===== src/rtl/ctrl_pipe.sv =====
// Pipelined MIPS control unit: D-stage decode, E/M/W control registers,
// load-use and branch-operand stall generation, and E-stage forwarding selects.
module ctrl_pipe #(
  parameter int ALUOP_W   = 4,
  parameter bit BR_HAZARD = 1'b1
) (
  input  logic               clk,
  input  logic               reset,
  input  logic [31:0]        instr_D,
  input  logic               flush_E,
  output logic               stall_D,
  output logic [1:0]         ext_op_D,
  output logic               beq_D,
  output logic               bne_D,
  output logic               j_D,
  output logic               jr_D,
  output logic               illegal_D,
  output logic               alu_src_E,
  output logic [ALUOP_W-1:0] alu_op_E,
  output logic [1:0]         fwd_rs_E,
  output logic [1:0]         fwd_rt_E,
  output logic [4:0]         waddr_E,
  output logic               mem_write_M,
  output logic [4:0]         waddr_M,
  output logic               reg_write_W,
  output logic               mem_to_reg_W,
  output logic               link_W,
  output logic [4:0]         waddr_W
);

  localparam logic [5:0] OP_RTYPE = 6'h00;
  localparam logic [5:0] OP_J     = 6'h02;
  localparam logic [5:0] OP_JAL   = 6'h03;
  localparam logic [5:0] OP_BEQ   = 6'h04;
  localparam logic [5:0] OP_BNE   = 6'h05;
  localparam logic [5:0] OP_ADDIU = 6'h09;
  localparam logic [5:0] OP_ANDI  = 6'h0c;
  localparam logic [5:0] OP_ORI   = 6'h0d;
  localparam logic [5:0] OP_LUI   = 6'h0f;
  localparam logic [5:0] OP_LW    = 6'h23;
  localparam logic [5:0] OP_SW    = 6'h2b;

  localparam logic [5:0] FN_JR    = 6'h08;
  localparam logic [5:0] FN_JALR  = 6'h09;
  localparam logic [5:0] FN_ADDU  = 6'h21;
  localparam logic [5:0] FN_SUBU  = 6'h23;
  localparam logic [5:0] FN_AND   = 6'h24;
  localparam logic [5:0] FN_OR    = 6'h25;
  localparam logic [5:0] FN_SLT   = 6'h2a;

  localparam logic [ALUOP_W-1:0] ALU_ADD = ALUOP_W'(0);
  localparam logic [ALUOP_W-1:0] ALU_SUB = ALUOP_W'(1);
  localparam logic [ALUOP_W-1:0] ALU_OR  = ALUOP_W'(2);
  localparam logic [ALUOP_W-1:0] ALU_AND = ALUOP_W'(3);
  localparam logic [ALUOP_W-1:0] ALU_SLT = ALUOP_W'(4);
  localparam logic [ALUOP_W-1:0] ALU_LUI = ALUOP_W'(5);

  localparam logic [1:0] EXT_ZERO  = 2'd0;
  localparam logic [1:0] EXT_SIGN  = 2'd1;
  localparam logic [1:0] EXT_UPPER = 2'd2;

  typedef struct packed {
    logic               reg_write;
    logic               mem_to_reg;
    logic               mem_write;
    logic               link;
    logic               alu_src;
    logic [ALUOP_W-1:0] alu_op;
    logic [4:0]         waddr;
    logic [4:0]         rs;
    logic [4:0]         rt;
  } ctrl_e_t;

  typedef struct packed {
    logic       reg_write;
    logic       mem_to_reg;
    logic       mem_write;
    logic       link;
    logic [4:0] waddr;
  } ctrl_m_t;

  typedef struct packed {
    logic       reg_write;
    logic       mem_to_reg;
    logic       link;
    logic [4:0] waddr;
  } ctrl_w_t;

  logic [5:0] op_D, funct_D;
  logic [4:0] rs_D, rt_D, rd_D;

  assign op_D    = instr_D[31:26];
  assign rs_D    = instr_D[25:21];
  assign rt_D    = instr_D[20:16];
  assign rd_D    = instr_D[15:11];
  assign funct_D = instr_D[5:0];

  // shamt is never consumed by this instruction subset
  logic unused_shamt;
  assign unused_shamt = ^instr_D[10:6];

  ctrl_e_t dec_D;
  logic       r_alu_D, wr_D, illegal_raw_D;
  logic       is_beq_D, is_bne_D, is_j_D, is_jr_D;
  logic       uses_rs_D, uses_rt_D;
  logic [4:0] dest_D;
  logic [1:0] ext_raw_D;

  always_comb begin
    dec_D         = '0;
    r_alu_D       = 1'b0;
    wr_D          = 1'b0;
    illegal_raw_D = 1'b0;
    is_beq_D      = 1'b0;
    is_bne_D      = 1'b0;
    is_j_D        = 1'b0;
    is_jr_D       = 1'b0;
    uses_rs_D     = 1'b0;
    uses_rt_D     = 1'b0;
    dest_D        = 5'd0;
    ext_raw_D     = EXT_ZERO;
    case (op_D)
      OP_RTYPE: begin
        case (funct_D)
          FN_ADDU: begin r_alu_D = 1'b1; dec_D.alu_op = ALU_ADD; end
          FN_SUBU: begin r_alu_D = 1'b1; dec_D.alu_op = ALU_SUB; end
          FN_AND:  begin r_alu_D = 1'b1; dec_D.alu_op = ALU_AND; end
          FN_OR:   begin r_alu_D = 1'b1; dec_D.alu_op = ALU_OR;  end
          FN_SLT:  begin r_alu_D = 1'b1; dec_D.alu_op = ALU_SLT; end
          FN_JR: begin
            is_j_D    = 1'b1;
            is_jr_D   = 1'b1;
            uses_rs_D = 1'b1;
          end
          FN_JALR: begin
            is_j_D     = 1'b1;
            is_jr_D    = 1'b1;
            uses_rs_D  = 1'b1;
            wr_D       = 1'b1;
            dest_D     = rd_D;
            dec_D.link = 1'b1;
          end
          default: illegal_raw_D = 1'b1;
        endcase
        if (r_alu_D) begin
          wr_D      = 1'b1;
          dest_D    = rd_D;
          uses_rs_D = 1'b1;
          uses_rt_D = 1'b1;
        end
      end
      OP_ADDIU, OP_ORI, OP_ANDI, OP_LW: begin
        wr_D          = 1'b1;
        dest_D        = rt_D;
        uses_rs_D     = 1'b1;
        dec_D.alu_src = 1'b1;
        case (op_D)
          OP_ORI:  begin dec_D.alu_op = ALU_OR;  ext_raw_D = EXT_ZERO; end
          OP_ANDI: begin dec_D.alu_op = ALU_AND; ext_raw_D = EXT_ZERO; end
          default: begin dec_D.alu_op = ALU_ADD; ext_raw_D = EXT_SIGN; end
        endcase
        dec_D.mem_to_reg = (op_D == OP_LW);
      end
      OP_LUI: begin
        wr_D          = 1'b1;
        dest_D        = rt_D;
        dec_D.alu_src = 1'b1;
        dec_D.alu_op  = ALU_LUI;
        ext_raw_D     = EXT_UPPER;
      end
      OP_SW: begin
        uses_rs_D       = 1'b1;
        uses_rt_D       = 1'b1;
        dec_D.alu_src   = 1'b1;
        dec_D.alu_op    = ALU_ADD;
        dec_D.mem_write = 1'b1;
        ext_raw_D       = EXT_SIGN;
      end
      OP_BEQ, OP_BNE: begin
        is_beq_D     = (op_D == OP_BEQ);
        is_bne_D     = (op_D == OP_BNE);
        uses_rs_D    = 1'b1;
        uses_rt_D    = 1'b1;
        dec_D.alu_op = ALU_SUB;
        ext_raw_D    = EXT_SIGN;
      end
      OP_J: is_j_D = 1'b1;
      OP_JAL: begin
        is_j_D     = 1'b1;
        wr_D       = 1'b1;
        dest_D     = 5'd31;
        dec_D.link = 1'b1;
      end
      default: illegal_raw_D = 1'b1;
    endcase
    dec_D.waddr     = dest_D;
    dec_D.reg_write = wr_D && (dest_D != 5'd0);
    // illegal opcodes carry no operand fields, so they never forward or stall
    dec_D.rs        = illegal_raw_D ? 5'd0 : rs_D;
    dec_D.rt        = illegal_raw_D ? 5'd0 : rt_D;
  end

  ctrl_e_t e_q, e_d;
  ctrl_m_t m_q, m_d;
  ctrl_w_t w_q, w_d;

  logic hit_e_D, hit_m_D, load_use_D, br_hazard_D, is_branch_D;

  always_comb begin
    hit_e_D = (uses_rs_D && (rs_D == e_q.waddr)) ||
              (uses_rt_D && (rt_D == e_q.waddr));
    hit_m_D = (uses_rs_D && (rs_D == m_q.waddr)) ||
              (uses_rt_D && (rt_D == m_q.waddr));
    load_use_D  = e_q.mem_to_reg && (e_q.waddr != 5'd0) && hit_e_D;
    is_branch_D = is_beq_D || is_bne_D || is_jr_D;
    br_hazard_D = BR_HAZARD && is_branch_D &&
                  ((e_q.reg_write && (e_q.waddr != 5'd0) && hit_e_D) ||
                   (m_q.mem_to_reg && (m_q.waddr != 5'd0) && hit_m_D));
    stall_D     = load_use_D || br_hazard_D;
  end

  assign ext_op_D  = ext_raw_D;
  assign illegal_D = illegal_raw_D;
  assign beq_D     = is_beq_D && !stall_D;
  assign bne_D     = is_bne_D && !stall_D;
  assign j_D       = is_j_D   && !stall_D;
  assign jr_D      = is_jr_D  && !stall_D;

  always_comb begin
    e_d = (stall_D || flush_E) ? '0 : dec_D;
    m_d.reg_write  = e_q.reg_write;
    m_d.mem_to_reg = e_q.mem_to_reg;
    m_d.mem_write  = e_q.mem_write;
    m_d.link       = e_q.link;
    m_d.waddr      = e_q.waddr;
    w_d.reg_write  = m_q.reg_write;
    w_d.mem_to_reg = m_q.mem_to_reg;
    w_d.link       = m_q.link;
    w_d.waddr      = m_q.waddr;
  end

  always_ff @(posedge clk or negedge reset) begin
    if (!reset) begin
      e_q <= '0;
      m_q <= '0;
      w_q <= '0;
    end else begin
      e_q <= e_d;
      m_q <= m_d;
      w_q <= w_d;
    end
  end

  // M wins over W; loads in M have no data yet and are left to the stall logic
  always_comb begin
    fwd_rs_E = 2'd0;
    fwd_rt_E = 2'd0;
    if (e_q.rs != 5'd0) begin
      if (m_q.reg_write && !m_q.mem_to_reg && (m_q.waddr == e_q.rs))
        fwd_rs_E = 2'd2;
      else if (w_q.reg_write && (w_q.waddr == e_q.rs))
        fwd_rs_E = 2'd1;
    end
    if (e_q.rt != 5'd0) begin
      if (m_q.reg_write && !m_q.mem_to_reg && (m_q.waddr == e_q.rt))
        fwd_rt_E = 2'd2;
      else if (w_q.reg_write && (w_q.waddr == e_q.rt))
        fwd_rt_E = 2'd1;
    end
  end

  assign alu_src_E    = e_q.alu_src;
  assign alu_op_E     = e_q.alu_op;
  assign waddr_E      = e_q.waddr;
  assign mem_write_M  = m_q.mem_write;
  assign waddr_M      = m_q.waddr;
  assign reg_write_W  = w_q.reg_write;
  assign mem_to_reg_W = w_q.mem_to_reg;
  assign link_W       = w_q.link;
  assign waddr_W      = w_q.waddr;

endmodule

===== config.mk =====
export PLATFORM = ihp-sg13g2
export DESIGN_NAME = ctrl_pipe
export DESIGN_NICKNAME = d
export VERILOG_FILES = /design/src/rtl/ctrl_pipe.sv
export SDC_FILE = /design/constraint.sdc
export NUM_CORES = 1
export LEC_CHECK = 0
export ABC_AREA = 1
export BUFFER_PORTS_ARGS = -buffer_cell sg13g2_buf_2
export CORE_MARGIN = 25
export CORE_UTILIZATION = 30
export DETAILED_ROUTE_END_ITERATION = 6
export SLEW_MARGIN = 40
export SYNTH_ARGS = -nofsm -noshare
export SYNTH_HDL_FRONTEND = slang
export SYNTH_SLANG_ARGS = --single-unit

===== constraint.sdc =====
create_clock -name clk -period 1.7 [get_ports clk]
set_input_delay 0.085 -clock clk [delete_from_list [all_inputs] [get_ports clk]]
set_output_delay 0.085 -clock clk [all_outputs]
set_load 0.03 [all_outputs]

== Yosys cells after proc, flatten, opt, wreduce, memory -nomap -nowiden ==
Index checks and enable logic that the tools add are counted.
Widths: inputs -> output; s select.

* Mux-type cells: 37
* Reductions and logical operators: 49
* Equal/unequal tests: 25

{| class="wikitable"
|+ Operator list
! kind !! number
|-
| $eq 6x6->1 const B || 7
|-
| $eq 5x5->1 || 8
|-
| $eq 6x4->1 const B || 6
|-
| $reduce_bool 5->1 || 5
|-
| $mux 24 || 1
|-
| $logic_and 1x1->1 || 21
|-
| $mux 5 || 4
|-
| $mux 1 || 17
|-
| $pmux 4 s4 || 1
|-
| $pmux 5 s3 || 1
|-
| $reduce_or 7->1 || 2
|-
| $eq 6x2->1 const B || 2
|-
| $eq 6x3->1 const B || 2
|-
| $pmux 1 s2 || 6
|-
| $pmux 3 s4 || 1
|-
| $reduce_or 6->1 || 2
|-
| $reduce_or 10->1 || 1
|-
| $reduce_or 5->1 || 2
|-
| $mux 2 || 4
|-
| $reduce_or 2->1 || 4
|-
| $logic_or 1x1->1 || 7
|-
| $logic_not 6->1 || 1
|-
| $pmux 2 s3 || 1
|-
| $pmux 2 s2 || 1
|-
| 3 further kinds || 4
|}

* Output and inout bits: 36
* Register bits: 41

== Longest topological paths before layout ==
Gate-level depths: netlist of the first run.

* Depth after elaboration: 14
* Gate-level depth with buffers: 16
* Depth with buffers taken out: 14

== Least setup slack after synthesis of the first run ==
OpenSTA, ideal clock, no wires.

* Path kind: input port to flip-flop
* Start: input port instr_D[30]
* End: register e_q[8] (netlist name)
* Slack: 0.537 ns
* Data required time: 1.582 ns
* Buffers on the path: 1
* Stages on the path: 11
* Data arrival time: 1.045 ns
* Cells stage by stage: inv_2 > nand2_2 > nor2_1 > nand3_1 > inv_1 > nor2_1 > nand2_1 > nor4_1 > buf_1 > nor2_1 > nor2b_2

{| class="wikitable"
|+ RTL lines
! element !! line !! text
|-
| start, declared || 9 || <nowiki>input logic [31:0] instr_D,</nowiki>
|-
| end signal, assigned || 244 || <nowiki>e_q <= '0;</nowiki>
|-
| end signal, assigned || 248 || <nowiki>e_q <= e_d;</nowiki>
|-
| end, declared || 203 || <nowiki>ctrl_e_t e_q, e_d;</nowiki>
|}

== Worst setup path after layout of the first run ==
* Start: register m_q, in the netlist waddr_M[4]
* End: output port beq_D

* Cells in the longest elaborated chain, start to end: 9
* Elaborated cells on any way between the ends: 13

{| class="wikitable"
|+ Ends and longest elaborated chain
! element !! line !! text
|-
| start, declared || 204 || <nowiki>ctrl_m_t m_q, m_d;</nowiki>
|-
| start signal, assigned || 249 || <nowiki>m_q <= m_d;</nowiki>
|-
| $eq 5x5->1 (on tied branches) || 212, 213 ||
|-
| $logic_and 1x1->1 (on tied branches) || 212, 213 ||
|-
| $logic_or 1x1->1 || 212 || <nowiki>hit_m_D = (uses_rs_D && (rs_D == m_q.waddr)) ||</nowiki>
|-
| $logic_and 1x1->1 (*) || 218 || <nowiki>(m_q.mem_to_reg && (m_q.waddr != 5'd0) && hit_m_D));</nowiki>
|-
| $logic_or 1x1->1 (*) || 217 || <nowiki>((e_q.reg_write && (e_q.waddr != 5'd0) && hit_e_D) ||</nowiki>
|-
| $logic_and 1x1->1 (*) || 216 || <nowiki>br_hazard_D = BR_HAZARD && is_branch_D &&</nowiki>
|-
| $logic_or 1x1->1 (*) || 219 || <nowiki>stall_D = load_use_D || br_hazard_D;</nowiki>
|-
| $logic_not 1->1 (*) || 224 || <nowiki>assign beq_D = is_beq_D && !stall_D;</nowiki>
|-
| $logic_and 1x1->1 (*) || 224 ||
|-
| end, declared || 13 || <nowiki>output logic beq_D,</nowiki>
|}

Every way passes the cells marked *; elsewhere a longest branch is shown, timed or not.

==> flow_summary.yaml, run 1 <==
detailed_routing:
  wl_metal4_um: 266
  avgRoutedWirePerCell_um: 25.7
  postRouteAntennaNets: 0
  viasPerCell: 5.57
  routedLengthmetal2_um: 4790
  wl_um: 9620
  drtIter0Drc: 88
  via_count: 2082
  wl_metal3_um: 4540
  drc_errors: 0
  firstDrtPassIters: 4
cts:
  clk_latency_ns: 0.23
  ctsHoldBuffers: 0
  postCtsSetupBuffers: 0
  h-tree-depth: 3
  cts_tree: "built"
  clk_pin_slew_ns: 0.04
  cts_max_path_buffers: 2
  cts.sinks: 40
  cts_buffers: 9
  ctsResizeCount: 0
  cts-root-buf: "buf_4"
sta:
  hold_viol: 0
  whs_ns: 0.0746
  slew_viol_final: 0
  fin_ws_ns: 0.245
  fin_setup_tns_ns: 0
  fmax_ghz: 0.687
  slew_headroom_pct: 86.4
  setup_viol_count_final: 0
  finalCritPeriodShare_pct: 85.6
  tightestPinTransition_ns: 0.340
  drv_fanout: 0
  fin_crit_ns: 1.46
  fin_skew_ns: 0.00690
  grt_setup_unrepaired: "false"
synthesis:
  synth_nets: 343
  ys_warn_count: 1
  synthCells: 308
  ys.flop_type: "dfrbpq_1"
  yosysSeqAreaShare_pct: 43.4
  syn_area_um2: 4510
  synth_seq_cells: 40
  syn_avg_cell_area_um2: 14.7
  synth_cell_types: 27
  yosysTopAreaCellShare_pct: 43.4
  synth_top_cell_by_area: "dfrbpq_1"
  yosys-top-cells-area: "dfrbpq_1 43%, nand2_1 5.6%, nor2b_2 5.6%, inv_1 4.8%, xnor2_1 4.8%"
setup_path:
  required_ns: 1.62
  rrSetupSlack_ns: 0.32
  cp_data_arrival_time_ns: 1.37
  path_class: "reg2out"
  path_max_fanout: 7
  end_kind: "primary output"
  worstSetupStartpointType: "register"
die:
  num_rows: 32
  initial_core_util_pct: 30.6
  taps: 0
  design.core.area_um2: 14700
  die-area_um2: 29800
  die_y_um: 173
  ioPinCount: 71
  die_x_um: 173
grt:
  grt_pass1_wl_um: 14700
  grt_use_total_pct: 4.53
  grt_pass1_vias: 2218
  grt-ovfl-total: 0
  antenna_found_initial: 0
  grt_max_degree: 9
finish:
  n_antenna_cell: 0
  fin_cells: 374
  drive_above_1_share_pct: 30.5
  nets: 411
  final_core_util_pct: 34.5
  most-common-layout-cells: "65 x buf_2, 40 x inv_1, 40 x dfrbpq_1"
  syn_to_final_growth_pct: 12.6
  layout_commonest_cell: "buf_2"
placed_design:
  dp_cells: 365
  pre_cts_slack_ns: 0.280
  hpwl_um: 8080
  place_congestion: 0.560
  io_buffers: 64
pwr:
  ir_drop_mv: 10.6
  p_per_area_nw_per_um2: 373
  leakagePower_nw: 623
worst_hold_path:
  hp-class: "in2async"
run_status:
  outcome: "finished, final reports clean"
flow_run:
  cap_violations: 0
[kinds of logic (layout without fill, tap and decap cells)]
| family | count (synthesis) | count (layout) | synth area share [%] |
|---|---|---|---|
| AO/OA/AOI/OAI | 26 | 26 | 5.95 |
| XOR/XNOR | 25 | 25 | 8.04 |
| buffers and inverters | 61 | 127 | 10.3 |
| flip-flops | 40 | 40 | 43.4 |
| other | 1 | 1 | 0.161 |
| AND/OR/NAND/NOR | 155 | 155 | 32.2 |
[synth_stat cells (2+ instances only)]
cell type  number
nor3_1          7
buf_1          15
nor2_2          5
xnor2_1        15
nor3_2          3
nand4_1         6
a221oi_1        4
a21oi_1         6
nor2b_2        20
nand3_1        15
nand2_1        35
nor2_1         22
o21ai_1        10
nand2b_1        6
dfrbpq_1       40
nor2b_1        20
inv_1          40
nor4_1          6
a22oi_1         6
nand2b_2        2
xor2_1         10
buf_16          2
inv_2           3
nand2_2         7
[registers in the layout, indices dropped and copies added (netlist names)]
signal,count
link_W,1
e_q,14
alu_op_E,3
reg_write_W,1
alu_src_E,1
waddr_E,5
waddr_W,5
mem_write_M,1
mem_to_reg_W,1
m_q,3
waddr_M,5
[final cells by class]
class	count	area [um^2]
clock buffers	9	131
fillers	981	9670
flip-flops and latches	40	1960
multi-input cells	206	2080
repair buffers	75	662
inverters	43	240
tie cells	1	7.26
[metal layers]
layer	vias up	track usage, %	share of wire (%)
Metal1	1133	-	-
Metal2	897	11.0	50
Metal3	49	7.45	47
Metal4	3	0	2.8
Metal5	-	0	0.26
[final timing paths]
check,depth (start not counted),startpoint,endpoint
worst max-delay path,8,waddr_M[4],beq_D
worst min-delay path,1,reset,waddr_M[2]
worst max register to register,8,waddr_M[4],e_q[23]
worst min register to register,0,m_q[5],link_W
max in group asynchronous,3,reset,alu_src_E
min in group clk,3,instr_D[16],e_q[0]
[per-stage QoR]
step | power (mW) | area, um^2
6_report | 1.90 | 5080
5_1_grt | 1.97 | 5080
4_1_cts | 1.91 | 5080
3_5_place_dp | 1.52 | 4950
3_3_place_gp | 1.52 | 4950
2_1_floorplan | 1.45 | 4510
[where the power goes]
| group | switching [mW] | internal (mW) |
|---|---|---|
| Clock | 0.194 | 0.194 |
| Sequential | 0.0142 | 1.30 |
| Combinational | 0.110 | 0.0857 |
[worst max-delay path: stages, from the launching register on]
cell and delay (ns):
dfrbpq_1 0.27, inv_1 0.10, nand4_1 0.14, o21ai_1 0.17, a21oi_1 0.07, nand2_2 0.06
nand3_1 0.12, nor2b_1 0.08, buf_2 0.13
(Power assumes the default switching activity.)
==> inputs of run 2 (changes only) <==
--- a/config.mk
+++ b/config.mk
@@ -6,10 +6,11 @@
 export NUM_CORES = 1
 export LEC_CHECK = 0
 export ABC_AREA = 1
-export BUFFER_PORTS_ARGS = -buffer_cell sg13g2_buf_2
 export CORE_MARGIN = 25
 export CORE_UTILIZATION = 30
 export DETAILED_ROUTE_END_ITERATION = 6
+export DONT_BUFFER_PORTS = 1
+export PLACE_DENSITY = 0.52
 export SLEW_MARGIN = 40
 export SYNTH_ARGS = -nofsm -noshare
 export SYNTH_HDL_FRONTEND = slang
==> run 2 against run 1 <==
  * Global-route usage barely moved
  * Clock power about the same
  * Largest cell class unchanged
  * Routed wire length is 0.62% higher
  * Highest routed layer is now Metal4
  * Power down 2.2%
  * Setup slack got worse by 0.097 ns
  * Hold slack worse by 0.060 ns
  * First-iteration DRC count down 19%
  * Non-clock buffer count is 52 lower
  * Combinational power down 24%
  * Critical endpoint unchanged
  * Via count fell by 7.8%
  * Core utilization down 3.2 points
  * Sequential share of layout area up 3.9 points
==> flow_summary.yaml, run 2 (synthesis results as in run 1) <==
cts:
  cts-root-buf: "buf_4"
  ctsResizeCount: 0
  cts_tree: "built"
  cts_buffers: 9
  cts_max_path_buffers: 2
  clk_latency_ns: 0.23
  clk_pin_slew_ns: 0.04
  h-tree-depth: 3
  cts.sinks: 40
finish:
  multiInputGateArea_um2: 2080
  syn_to_final_growth_pct: 2.29
  fin_cells: 322
  fillers: 1015
  drive_above_1_share_pct: 15.5
  regMostFlops: "e_q"
  most-common-layout-cells: "40 x inv_1, 40 x dfrbpq_1, 35 x nand2_1"
  regArea_um2: 1960
  n_antenna_cell: 0
  nets: 359
  largest_reg_flops: 14
die:
  die_y_um: 173
  initial_core_util_pct: 30.6
  taps: 0
  die_x_um: 173
  design.core.area_um2: 14700
  num_rows: 32
  ioPinCount: 71
  die-area_um2: 29800
placed_design:
  hpwl_um: 7890
  pre_cts_slack_ns: 0.235
  io_buffers: 0
  dp_cells: 305
  place_congestion: 0.566
grt:
  grt_use_total_pct: 4.51
  grt_pass1_vias: 2061
  grt_pass1_wl_um: 14300
  grt-ovfl-total: 0
  antenna_found_initial: 0
  grt_max_degree: 25
sta:
  hold_viol: 0
  fin_setup_tns_ns: 0
  fin_ws_ns: 0.148
  setup_viol_count_final: 0
  fin_skew_ns: 0.00345
  slew_headroom_pct: 87.7
  fmax_ghz: 0.644
  grt_setup_unrepaired: "false"
  slew_viol_final: 0
  drv_fanout: 0
  tightestPinTransition_ns: 0.307
  fin_crit_ns: 1.55
  finalCritPeriodShare_pct: 91.3
detailed_routing:
  drtIter0Drc: 71
  wl_metal3_um: 4740
  firstDrtPassIters: 4
  drc_errors: 0
  wl_metal4_um: 181
  postRouteAntennaNets: 0
  viasPerCell: 5.96
  avgRoutedWirePerCell_um: 30.1
  via_count: 1920
  routedLengthmetal2_um: 4760
  wl_um: 9680
pwr:
  ir_drop_mv: 7.28
  leakagePower_nw: 643
  total_power_mw: 1.85
  p_per_area_nw_per_um2: 402
setup_path:
  rrSetupSlack_ns: 0.23
  path_max_fanout: 7
  cp_data_arrival_time_ns: 1.47
  end_kind: "primary output"
  worstSetupStartpointType: "register"
  path_class: "reg2out"
  required_ns: 1.62
flow_run:
  cap_violations: 0
run_status:
  outcome: "finished, final reports clean"
worst_hold_path:
  hp-class: "in2reg"
## run 2: cell types whose count changed in the layout (fill, tap and decap cells not counted)
cell,before,now
dlygate4sd3_1,0,3
buf_2,65,1
buf_1,10,19
## run 2: layout make-up
class,count,share of cell area [%]
inverter,43,5.19
sequential,40,42.5
multi-input combinational,206,45.1
clock buffer,9,2.83
timing repair buffer,23,4.25
tie,1,0.157
## run 2: per-layer routing
metal	up-vias	share of wire, %	GRT usage, %
Metal5	-	0	0
Metal4	0	1.9	0
Metal3	39	49	7.82
Metal2	854	49	10.5
Metal1	1027	-	-
## run 2: metrics by stage
step	util (%)	cell area, um^2	hold slack [ns]
floorplan	-	4510	0.182
global placement	29.8	4400	0.185
detailed placement	29.8	4400	0.184
CTS	30.9	4560	0.00778
global route	31.3	4620	0.00379
finish	31.3	4620	0.0145
## run 2: power breakdown
part,internal [mW],total (mW),switching (mW)
Combinational,0.0659,0.148,0.0821
Sequential,1.30,1.32,0.0226
Clock,0.193,0.385,0.191
## run 2: worst max-delay path, cell delays in order (launching register included)
cell,delay [ns]
dfrbpq_1,0.27
inv_1,0.11
nand4_1,0.16
o21ai_1,0.15
a21oi_1,0.07
nand2_2,0.06
nand3_1,0.13
nor2b_1,0.29
## run 2: repair_timing
action,CTS,global route
hold endpoints to repair,24,1
hold buffers,2,1
setup buffers,0,0
## run 2: worst paths after layout
kind | from | end | depth (start not counted)
max in group asynchronous | reset | e_q[1] | 4
setup reg to reg | waddr_E[3] | alu_op_E[0] | 9
setup / recovery | waddr_M[4] | beq_D | 7
hold / removal | instr_D[17] | e_q[1] | 2
hold reg to reg | m_q[5] | link_W | 0
min in group asynchronous | reset | mem_write_M | 1
